<file path="config.mk">
export PLATFORM = asap7
export DESIGN_NAME = biquad_coef_loader_flat
export DESIGN_NICKNAME = d
export VERILOG_FILES = /design/src/rtl/biquad_coef_loader_pkg.sv /design/src/rtl/biquad_coef_loader_if.sv /design/src/rtl/biquad_coef_loader_coef_bank.sv /design/src/rtl/biquad_coef_loader.sv /design/src/flat_wrapper.sv
export SDC_FILE = /design/constraint.sdc
export NUM_CORES = 1
export LEC_CHECK = 0
export BUFFER_PORTS_ARGS = -buffer_cell BUFx2_ASAP7_75t_R
export CORE_ASPECT_RATIO = 0.8
export CORE_MARGIN = 1
export CORE_UTILIZATION = 55
export CORNER = TC
export DETAILED_ROUTE_END_ITERATION = 12
export GPL_TIMING_DRIVEN = 0
export PLACE_DENSITY_LB_ADDON = 0.05
export SKIP_LAST_GASP = 1
export SLEW_MARGIN = 20
export SYNTH_ARGS = -nofsm -noshare
export SYNTH_HDL_FRONTEND = slang
export SYNTH_SLANG_ARGS = --single-unit
</file>
<file path="constraint.sdc">
# times in ps, capacitances in fF
create_clock -name CLK -period 335 [get_ports CLK]
set_input_delay 50.25 -clock CLK [delete_from_list [all_inputs] [get_ports CLK]]
set_output_delay 50.25 -clock CLK [all_outputs]
set_load 2 [all_outputs]
</file>
<file path="src/rtl/biquad_coef_loader_pkg.sv">
// Shared constants for the biquad coefficient loader: per-section layout,
// FSM state encodings and the Q2.14 unity value.
package biquad_coef_loader_pkg;

    localparam int unsigned COEF_PER_SECT = 5;

    localparam int unsigned IDX_B0 = 0;
    localparam int unsigned IDX_B1 = 1;
    localparam int unsigned IDX_B2 = 2;
    localparam int unsigned IDX_A1 = 3;
    localparam int unsigned IDX_A2 = 4;

    localparam logic [1:0] S_IDLE    = 2'd0;
    localparam logic [1:0] S_LOAD    = 2'd1;
    localparam logic [1:0] S_DRAIN   = 2'd2;
    localparam logic [1:0] S_PENDING = 2'd3;

    localparam logic signed [15:0] COEF_ONE = 16'sh4000;

endpackage

</file>
<file path="src/rtl/biquad_coef_loader_if.sv">
// Coefficient word stream: valid/ready handshake carrying one signed word
// plus an end-of-frame marker.
interface biquad_coef_loader_if #(
    parameter int unsigned COEF_W = 16
);
    logic              wr_valid;
    logic              wr_ready;
    logic [COEF_W-1:0] wr_data;
    logic              wr_last;

    modport master (output wr_valid, output wr_data, output wr_last, input  wr_ready);
    modport slave  (input  wr_valid, input  wr_data, input  wr_last, output wr_ready);
endinterface

</file>
<file path="src/rtl/biquad_coef_loader_coef_bank.sv">
// Shadow/active coefficient register pairs. Shadow is written word by word;
// commit copies the whole shadow into active on one edge, revert throws the
// shadow away by reloading it from active. Both banks reset to passthrough.
module coef_bank
    import biquad_coef_loader_pkg::*;
#(
    parameter int unsigned              NUM_WORDS = 10,
    parameter int unsigned              COEF_W    = 16,
    parameter int unsigned              ADDR_W    = 4,
    parameter logic signed [COEF_W-1:0] COEF_ONE  = 16'sh4000
) (
    input  logic                                  clk_i,
    input  logic                                  rst_ni,
    input  logic                                  wr_en_i,
    input  logic [ADDR_W-1:0]                     wr_addr_i,
    input  logic [COEF_W-1:0]                     wr_data_i,
    input  logic                                  commit_i,
    input  logic                                  revert_i,
    output logic [NUM_WORDS-1:0][COEF_W-1:0]      active_o
);

    function automatic logic [NUM_WORDS-1:0][COEF_W-1:0] unity_bank();
        logic [NUM_WORDS-1:0][COEF_W-1:0] v;
        for (int unsigned i = 0; i < NUM_WORDS; i++) begin
            v[i] = ((i % COEF_PER_SECT) == IDX_B0) ? COEF_ONE : '0;
        end
        return v;
    endfunction

    localparam logic [NUM_WORDS-1:0][COEF_W-1:0] UNITY = unity_bank();

    logic [NUM_WORDS-1:0][COEF_W-1:0] shadow_q, shadow_d;
    logic [NUM_WORDS-1:0][COEF_W-1:0] active_q, active_d;

    // Next-state for both banks: revert beats a same-cycle word write.
    always_comb begin
        shadow_d = shadow_q;
        active_d = active_q;
        if (commit_i) begin
            active_d = shadow_q;
        end
        if (revert_i) begin
            shadow_d = active_q;
        end else if (wr_en_i) begin
            for (int unsigned i = 0; i < NUM_WORDS; i++) begin
                if (wr_addr_i == ADDR_W'(i)) begin
                    shadow_d[i] = wr_data_i;
                end
            end
        end
    end

    // Bank registers with asynchronous reset to unity passthrough.
    always_ff @(posedge clk_i or negedge rst_ni) begin
        if (!rst_ni) begin
            shadow_q <= UNITY;
            active_q <= UNITY;
        end else begin
            shadow_q <= shadow_d;
            active_q <= active_d;
        end
    end

    assign active_o = active_q;

endmodule

</file>
<file path="src/rtl/biquad_coef_loader.sv">
// Coefficient loader for the cascaded biquad: collects a frame of words into
// a shadow bank and commits it atomically on the next sample strobe.
module biquad_coef_loader #(
    parameter int unsigned              NUM_SECT = 2,
    parameter int unsigned              COEF_W   = 16,
    parameter logic signed [COEF_W-1:0] COEF_ONE = biquad_coef_loader_pkg::COEF_ONE
) (
    input  logic                        CLK,
    input  logic                        RST,
    biquad_coef_loader_if.slave         wr,
    input  logic                        abort,
    input  logic                        smp_stb,
    input  logic                        err_clr,
    output logic [NUM_SECT*biquad_coef_loader_pkg::COEF_PER_SECT*COEF_W-1:0] coef,
    output logic                        coef_upd,
    output logic                        busy,
    output logic                        err,
    output logic signed [COEF_W-1:0]    b_0 [NUM_SECT],
    output logic signed [COEF_W-1:0]    b_1 [NUM_SECT],
    output logic signed [COEF_W-1:0]    b_2 [NUM_SECT],
    output logic signed [COEF_W-1:0]    a_1 [NUM_SECT],
    output logic signed [COEF_W-1:0]    a_2 [NUM_SECT]
);
    import biquad_coef_loader_pkg::*;

    localparam int unsigned      FRAME_LEN = COEF_PER_SECT * NUM_SECT;
    localparam int unsigned      IDX_W     = $clog2(FRAME_LEN + 1);
    localparam logic [IDX_W-1:0] IDX_LAST  = IDX_W'(FRAME_LEN - 1);

    logic [1:0]       state_q, state_d;
    logic [IDX_W-1:0] idx_q, idx_d;
    logic             err_q, err_d;
    logic             upd_q, upd_d;
    logic             xfer, wr_en, commit, revert, err_set;

    assign wr.wr_ready = (state_q != S_PENDING);
    assign xfer        = wr.wr_valid & wr.wr_ready;

    // Frame FSM: abort outranks any transfer or strobe outside IDLE.
    always_comb begin
        state_d = state_q;
        idx_d   = idx_q;
        wr_en   = 1'b0;
        commit  = 1'b0;
        revert  = 1'b0;
        err_set = 1'b0;
        if (abort && state_q != S_IDLE) begin
            state_d = S_IDLE;
            idx_d   = '0;
            revert  = 1'b1;
        end else begin
            case (state_q)
                S_IDLE: begin
                    if (xfer) begin
                        wr_en = 1'b1;
                        idx_d = IDX_W'(1);
                        if (FRAME_LEN == 1) begin
                            // A one-word frame is judged on its first word.
                            if (wr.wr_last) begin
                                state_d = S_PENDING;
                            end else begin
                                err_set = 1'b1;
                                revert  = 1'b1;
                                state_d = S_DRAIN;
                            end
                        end else begin
                            state_d = S_LOAD;
                        end
                    end
                end
                S_LOAD: begin
                    if (xfer) begin
                        if (idx_q == IDX_LAST) begin
                            if (wr.wr_last) begin
                                wr_en   = 1'b1;
                                state_d = S_PENDING;
                            end else begin
                                err_set = 1'b1;
                                revert  = 1'b1;
                                state_d = S_DRAIN;
                            end
                        end else if (wr.wr_last) begin
                            err_set = 1'b1;
                            revert  = 1'b1;
                            idx_d   = '0;
                            state_d = S_IDLE;
                        end else begin
                            wr_en = 1'b1;
                            idx_d = idx_q + IDX_W'(1);
                        end
                    end
                end
                S_DRAIN: begin
                    if (xfer && wr.wr_last) begin
                        idx_d   = '0;
                        state_d = S_IDLE;
                    end
                end
                default: begin
                    if (smp_stb) begin
                        commit  = 1'b1;
                        idx_d   = '0;
                        state_d = S_IDLE;
                    end
                end
            endcase
        end
        err_d = err_set ? 1'b1 : (err_clr ? 1'b0 : err_q);
        upd_d = commit;
    end

    // Control registers.
    always_ff @(posedge CLK or negedge RST) begin
        if (!RST) begin
            state_q <= S_IDLE;
            idx_q   <= '0;
            err_q   <= 1'b0;
            upd_q   <= 1'b0;
        end else begin
            state_q <= state_d;
            idx_q   <= idx_d;
            err_q   <= err_d;
            upd_q   <= upd_d;
        end
    end

    coef_bank #(
        .NUM_WORDS (FRAME_LEN),
        .COEF_W    (COEF_W),
        .ADDR_W    (IDX_W),
        .COEF_ONE  (COEF_ONE)
    ) u_bank (
        .clk_i     (CLK),
        .rst_ni    (RST),
        .wr_en_i   (wr_en),
        .wr_addr_i (idx_q),
        .wr_data_i (wr.wr_data),
        .commit_i  (commit),
        .revert_i  (revert),
        .active_o  (coef)
    );

    assign coef_upd = upd_q;
    assign busy     = (state_q != S_IDLE);
    assign err      = err_q;

    for (genvar s = 0; s < NUM_SECT; s++) begin : g_sect
        assign b_0[s] = coef[(COEF_PER_SECT*s + IDX_B0)*COEF_W +: COEF_W];
        assign b_1[s] = coef[(COEF_PER_SECT*s + IDX_B1)*COEF_W +: COEF_W];
        assign b_2[s] = coef[(COEF_PER_SECT*s + IDX_B2)*COEF_W +: COEF_W];
        assign a_1[s] = coef[(COEF_PER_SECT*s + IDX_A1)*COEF_W +: COEF_W];
        assign a_2[s] = coef[(COEF_PER_SECT*s + IDX_A2)*COEF_W +: COEF_W];
    end

endmodule

</file>
<file path="src/flat_wrapper.sv">
// flat-port wrapper written by rule: the top's interface ports become plain ports
module biquad_coef_loader_flat import biquad_coef_loader_pkg::*;
#(
    parameter int unsigned              NUM_SECT = 2,
    parameter int unsigned              COEF_W   = 16,
    parameter logic signed [COEF_W-1:0] COEF_ONE = biquad_coef_loader_pkg::COEF_ONE
)
  (CLK, RST, abort, smp_stb, err_clr, coef, coef_upd, busy, err, b_0, b_1, b_2, a_1, a_2, wr_wr_valid, wr_wr_data, wr_wr_last, wr_wr_ready);
  biquad_coef_loader_if #(.COEF_W(COEF_W)) wr_i ();
  input  logic CLK;
  input  logic RST;
  input  logic abort;
  input  logic smp_stb;
  input  logic err_clr;
  output logic [NUM_SECT*biquad_coef_loader_pkg::COEF_PER_SECT*COEF_W-1:0] coef;
  output logic coef_upd;
  output logic busy;
  output logic err;
  output logic signed [COEF_W-1:0] b_0[NUM_SECT];
  output logic signed [COEF_W-1:0] b_1[NUM_SECT];
  output logic signed [COEF_W-1:0] b_2[NUM_SECT];
  output logic signed [COEF_W-1:0] a_1[NUM_SECT];
  output logic signed [COEF_W-1:0] a_2[NUM_SECT];
  input wire logic [$bits(wr_i.wr_valid)-1:0] wr_wr_valid;
  input wire logic [$bits(wr_i.wr_data)-1:0] wr_wr_data;
  input wire logic [$bits(wr_i.wr_last)-1:0] wr_wr_last;
  output wire logic [$bits(wr_i.wr_ready)-1:0] wr_wr_ready;
  assign wr_i.wr_valid = wr_wr_valid;
  assign wr_i.wr_data = wr_wr_data;
  assign wr_i.wr_last = wr_wr_last;
  assign wr_wr_ready = wr_i.wr_ready;
  biquad_coef_loader #(.NUM_SECT(NUM_SECT), .COEF_W(COEF_W), .COEF_ONE(COEF_ONE)) u_core (.CLK(CLK), .RST(RST), .wr(wr_i), .abort(abort), .smp_stb(smp_stb), .err_clr(err_clr), .coef(coef), .coef_upd(coef_upd), .busy(busy), .err(err), .b_0(b_0), .b_1(b_1), .b_2(b_2), .a_1(a_1), .a_2(a_2));
endmodule
</file>
# Yosys cells after proc, flatten, opt, wreduce, memory -nomap -nowiden
# Cells that the tools add are included.
# word_totals
reg_bits	328
latchBits	0
ram_bits	0
romBits	0
in_bits	23
n_memories	0
# op_classes
addsub	1
n_mul	0
div_mod_pow	0
magnitude_cmp	0
n_eq_ne	17
n_shift	0
muxes	46
n_bitwise	1
n_reduce_logical	31
# op_table
op	n
2-to-1 mux 160 bit	2
2-to-1 mux 16 bit	10
2-to-1 mux 4 bit	7
nonzero test 2 bit	13
AND reduction 2 bit	10
2-to-1 mux 1 bit	17
== test 4 x 3 -> 1 bit, second input constant	4
2-to-1 mux 2 bit	7
case mux 4 bit (3 select lines)	1
AND reduction 5 bit	2
!= test 3 x 1 -> 1 bit, second input constant	3
== test 4 x 2 -> 1 bit, second input constant	2
== test 4 bit, second input constant	2
case mux 2 bit (3 select lines)	1
nonzero test 5 bit	1
adder 4 x 1 -> 4 bit, second input constant	1
== test 4 x 1 -> 1 bit, second input constant	1
logical NOT 4 bit	1
!= test 4 x 2 -> 1 bit, second input constant	1
!= test 3 x 2 -> 1 bit, second input constant	1
OR reduction 3 bit	1
== test 2 x 1 -> 1 bit, second input constant	1
== test 2 bit, second input constant	1
logical AND 1 bit	2
other kinds (4)	4

# Longest topological paths before layout
# depth
ltp_word	7
mapped_depth	9
mapped_depth_nobuf	5

# Cells and area by module
# A second synthesis with hierarchy kept.
# unflattened
cells_unflattened	1637
area_unflattened_um2	246.562
# modules_own_cells
mod	instances	cells_each	area_each_um2	seq_area_each_um2
coef_bank	1	1419	227.273	121.306
biquad_coef_loader	1	218	19.289	3.033

# Least setup slack after synthesis
# OpenSTA, ideal clock, no wires.
# synth_timing
path_kind	register to register
start	register u_core.idx_q[1]
end	register u_core.u_bank.shadow_q[148] in the netlist's numbering
setup_ps	28.3
arrival_time_ps	266.4
path_slack_ps	40.4
stages_incl_launch_ff	10
synth_period_minus_slack_ps	294.6
cell_sequence	DFFASRHQNx1 > BUFx6f > NAND2x2 > OR4x1 > AO21x1 > BUFx6f > BUFx12f > BUFx3 > AO21x1 > AOI22x1
# synth_between
elab_chain_len	7
word_cells_on_any_way	13
# synth_lines
item	line_no	source
start, declared	biquad_coef_loader.sv:31	logic [IDX_W-1:0] idx_q, idx_d;
start signal, assigned	biquad_coef_loader.sv:121	idx_q <= idx_d;
== test 4 bit *	biquad_coef_loader_coef_bank.sv:46, biquad_coef_loader.sv:73	
2-to-1 mux 1 bit	biquad_coef_loader.sv:73	if (idx_q == IDX_LAST) begin
2-to-1 mux 1 bit	biquad_coef_loader.sv:72	if (xfer) begin
case mux 1 bit (2 select lines) or 2-to-1 mux 1 bit (tied branches)	biquad_coef_loader.sv:52	case (state_q)
2-to-1 mux 1 bit	biquad_coef_loader.sv:47	if (abort && state_q != S_IDLE) begin
nonzero test 2 bit (no line)	--	
AND reduction 2 bit (no line)	--	
end signal, assigned	biquad_coef_loader_coef_bank.sv:59	shadow_q <= shadow_d;
end, declared	biquad_coef_loader_coef_bank.sv:32	logic [NUM_WORDS-1:0][COEF_W-1:0] shadow_q, shadow_d;
# Mark *: on every way between the ends. The rest lies on a longest branch, timed or not.
# A chain may end at the register's enable or synchronous reset.

# Worst setup path in the final report
# layout_timing
start	register u_core.state_q[0]
end	register u_core.u_bank.shadow_q[136] in the netlist's numbering
# layout_between
elab_chain_len	7
word_cells_on_any_way	17
# layout_lines
item	line_no	source
start, declared	biquad_coef_loader.sv:30	logic [1:0] state_q, state_d;
start signal, assigned	biquad_coef_loader.sv:120	state_q <= state_d;
!= test 2 bit	biquad_coef_loader.sv:36	assign wr.wr_ready = (state_q != S_PENDING);
AND 1 bit	biquad_coef_loader.sv:37	assign xfer = wr.wr_valid & wr.wr_ready;
2-to-1 mux 1 bit (on tied branches)	biquad_coef_loader.sv:72, biquad_coef_loader.sv:54	
case mux 1 bit (2 select lines) or 2-to-1 mux 1 bit (tied branches)	biquad_coef_loader.sv:52	
2-to-1 mux 1 bit	biquad_coef_loader.sv:47	
nonzero test 2 bit (no line)	--	
AND reduction 2 bit (no line)	--	
# Parallel ways exist; a longest one is shown, timed or not.

==> results.py <==
metrics = {
    "yosys": {
        "ys_ff_latch": 328,
        "syn-cell-area_um2": 262,
        "synth_cell_type_count": 31,
        "synth_area_per_cell_um2": 0.142,
        "yosys_warnings": 1,
        "syn_inst": 1842,
        "ys_seq_area_frac": 0.474,
    },
    "floorplan": {
        "rows": 72,
        "die_h_um": 21.5,
        "core_area_um2": 473,
        "start_util": 0.554,
        "ios": 347,
        "dieArea_um2": 569,
        "die_w_um": 26.4,
    },
    "detailed_routing": {
        "wl_m2_um": 2350,
        "dr.pass1.iters": 4,
        "drt_iter0_drc": 401,
        "vias": 19800,
        "wl_per_cell_um": 2.46,
        "drc": 0,
        "wl_m3_um": 3270,
        "final_antenna_net_count": 0,
        "wl_m4_um": 813,
        "drt-total-wl_um": 6670,
        "vias_per_cell": 7.30,
    },
    "final_layout": {
        "drive_above_1_share": 0.458,
        "final_util": 0.670,
        "antenna_cells": 0,
        "finalInstanceArea_um2": 317,
        "nets": 2578,
        "syn_to_final_growth_pct": 21.0,
    },
    "timing": {
        "drv_slew": 0,
        "fin_skew_ps": 8.85,
        "rsz0062_at_grt": "yes",
        "clock.fmax_mhz": 2930,
        "setup_viol": 23,
        "period_needed_ps": 341,
        "period_share": 1.02,
        "tightest_slew_ps": 192,
        "slew_headroom": 0.399,
        "hold_viol": 0,
        "fin_ws_ps": -6.49,
    },
    "outcome": {
        "status": "finished with violations",
        "violations": "setup timing",
    },
    "grt": {
        "grt_max_degree": 78,
        "grt_overflow": 0,
        "grt_first_pass_wirelength_um": 9890,
        "track_usage": 0.137,
        "grt_pass1_vias": 17500,
    },
    "place": {
        "io_buffer_count": 344,
        "place_area_um2": 308,
        "hpwlAfterDp_um": 4670,
        "place_ws_ps": 8.66,
        "globalplace.congestion": 0.591,
    },
    "clock_network": {
        "ctsLongestPathBuffers": 3,
        "cts_sinks": 328,
        "cts_root_buf": "BUFx8",
        "htreeDepth": 1,
        "clk_pin_slew_ps": 20,
        "cts_tree": "built",
        "clk_latency_ps": 90,
        "numCtsBuffers": 19,
    },
    "run": {
        "cap_violations": 0,
    },
    "pwr": {
        "vdd_drop_max_mv": 5.23,
        "powerDensity_nw_per_um2": 11500,
        "p_leak_uw": 0.249,
    },
    "critical_path": {
        "critPathCaptureType": "flip-flop",
        "ff2ff_path_depth": 8,
        "cp.required_ps": 403,
        "cp_data_arrival_time_ps": 410,
        "cp_max_fo": 10,
        "worstSetupStartpointType": "flip-flop",
        "crit_type": "flip-flop to flip-flop",
    },
    "hold_path": {
        "min_path_cells": 3,
        "min_path_type": "input pin to flip-flop",
    },
}
-- worst max-delay path: stages, from the launching register on --
cell         delay, ps
DFFASRHQNx1         59
BUFx4f              29
NAND2x2             16
NAND2x1             25
BUFx6f              28
BUFx2               32
AND2x2              58
AND2x2              36
OA31x2              28
-- path summary, 6_finish.rpt --
path / to / from / slack [ps]
min reg2reg: u_core.u_bank.shadow_q[150]$_DFFE_PN0P_ / u_core.u_bank.shadow_q[150]$_DFFE_PN0P_ / 58
max reg2reg: u_core.u_bank.shadow_q[136]$_DFFE_PN0P_ / u_core.state_q[0]$_DFFE_PN0P_ / -6
max: u_core.u_bank.shadow_q[136]$_DFFE_PN0P_ / u_core.state_q[0]$_DFFE_PN0P_ / -6
min in group asynchronous: u_core.u_bank.active_o[38]$_DFFE_PN0P_ / RST / 12
min: u_core.state_q[1]$_DFFE_PN0P_ / abort / 9
max in group asynchronous: u_core.u_bank.shadow_q[14]$_DFFE_PN1P_ / RST / 159
-- synth_stat cells --
master / count / area share
BUFx4f: 9 / 0.0040
AO22x1: 2 / 0.0010
AND2x4: 1 / 0.00056
AND4x1: 2 / 0.00078
OA211x2: 2 / 0.00089
OR3x1: 20 / 0.0067
AND3x1: 4 / 0.0013
NAND2x1: 170 / 0.057
AOI21x1: 160 / 0.071
DFFASRHQNx1: 328 / 0.47
OR2x2: 2 / 0.00067
INVx1: 317 / 0.053
BUFx3: 25 / 0.0083
OA22x2: 128 / 0.071
AO21x1: 24 / 0.0080
TIEHIx1: 1 / 0.00017
OA31x2: 16 / 0.013
BUFx6f: 20 / 0.011
OR4x1: 9 / 0.0035
BUFx12f: 3 / 0.0030
NAND2x2: 9 / 0.0050
OAI22x1: 1 / 0.00056
BUFx2: 228 / 0.063
OAI21x1: 1 / 0.00044
AO32x1: 2 / 0.00089
AND2x2: 41 / 0.014
NOR2x1: 5 / 0.0017
NAND3x1: 1 / 0.00061
AOI22x1: 17 / 0.0095
NOR2x2: 1 / 0.00056
OA21x2: 293 / 0.11
-- flip-flops by register name (all words and copies together), names as in the netlist --
| signal | cells |
|---|---|
| u_core.u_bank.active_o | 160 |
| u_core.u_bank.shadow_q | 160 |
| u_core.idx_q | 4 |
| u_core.state_q | 2 |
| u_core.coef_upd | 1 |
| u_core.err | 1 |
-- cell type report --
| type | count | area [um2] |
|---|---|---|
| buffer | 285 | 23.8 |
| clock buffer | 26 | 6.97 |
| clock inverter | 6 | 0.627 |
| fill | 2461 | 156 |
| inverter | 317 | 13.9 |
| multi-input combinational | 911 | 101 |
| sequential | 328 | 124 |
| tap | 144 | 4.20 |
| tie | 328 | 14.3 |
| timing repair buffer | 365 | 28.5 |
-- cell families (layout without fill, tap and decap cells) --
group,count (synthesis),count (layout),synth area share
other,1,328,0.000167
buffers and inverters,602,999,0.143
AND/OR/NAND/NOR,265,265,0.0918
flip-flops,328,328,0.474
AO/OA/AOI/OAI,646,646,0.291
-- stage by stage --
stage / std cells / hold slack (ps) / total power (uW) / setup TNS, ps
6_report: 2710 / 8.68 / 3660 / -54.4
3_3_place_gp: 2657 / 57.0 / 2760 / -104780
5_1_grt: 2710 / 5.03 / 3760 / -411
3_5_place_dp: 2661 / 58.0 / 2780 / 0
4_1_cts: 2700 / 2.83 / 3640 / -2.84
2_1_floorplan: 2169 / 23.6 / 2530 / 0
-- power breakdown --
group          switching [uW]  total [uW]  internal (uW)  leakage, uW
sequential                211        1550           1340       0.0544
clock                     421         867            447       0.0116
combinational             631        1240            607        0.183
total                    1260        3660           2390        0.249
-- what timing repair did --
action / 4_1_cts / 5_1_grt
hold buffers: 7 / 0
setup endpoints to repair: 3 / 176
pin swaps: 0 / 1
gates cloned: 0 / 1
setup buffers: 0 / 9
endpoints found under the hold margin: 75 / 0
-- cells in the final DEF, fill, tap and decap left out, types with 16 or more instances in the layout --
master         n
AOI21x1      160
BUFx6f        21
TIEHIx1      328
OA22x2       128
AO21x1        24
OA21x2       293
INVx1        317
BUFx2        564
BUFx16f       16
BUFx3         46
AND2x2        37
DFFASRHQNx1  328
NAND2x1      169
OR3x1         20
OA31x2        16
AOI22x1       17
-- metal layers --
metal,global-route usage,vias to the layer above,part of all wire
M7,0,-,0
M6,0,0,0
M5,0.0278,0,0.037
M4,0.0362,279,0.12
M3,0.282,1575,0.49
M2,0.329,11000,0.35
M1,-,6893,-
Power figures use the tool's default switching activity.
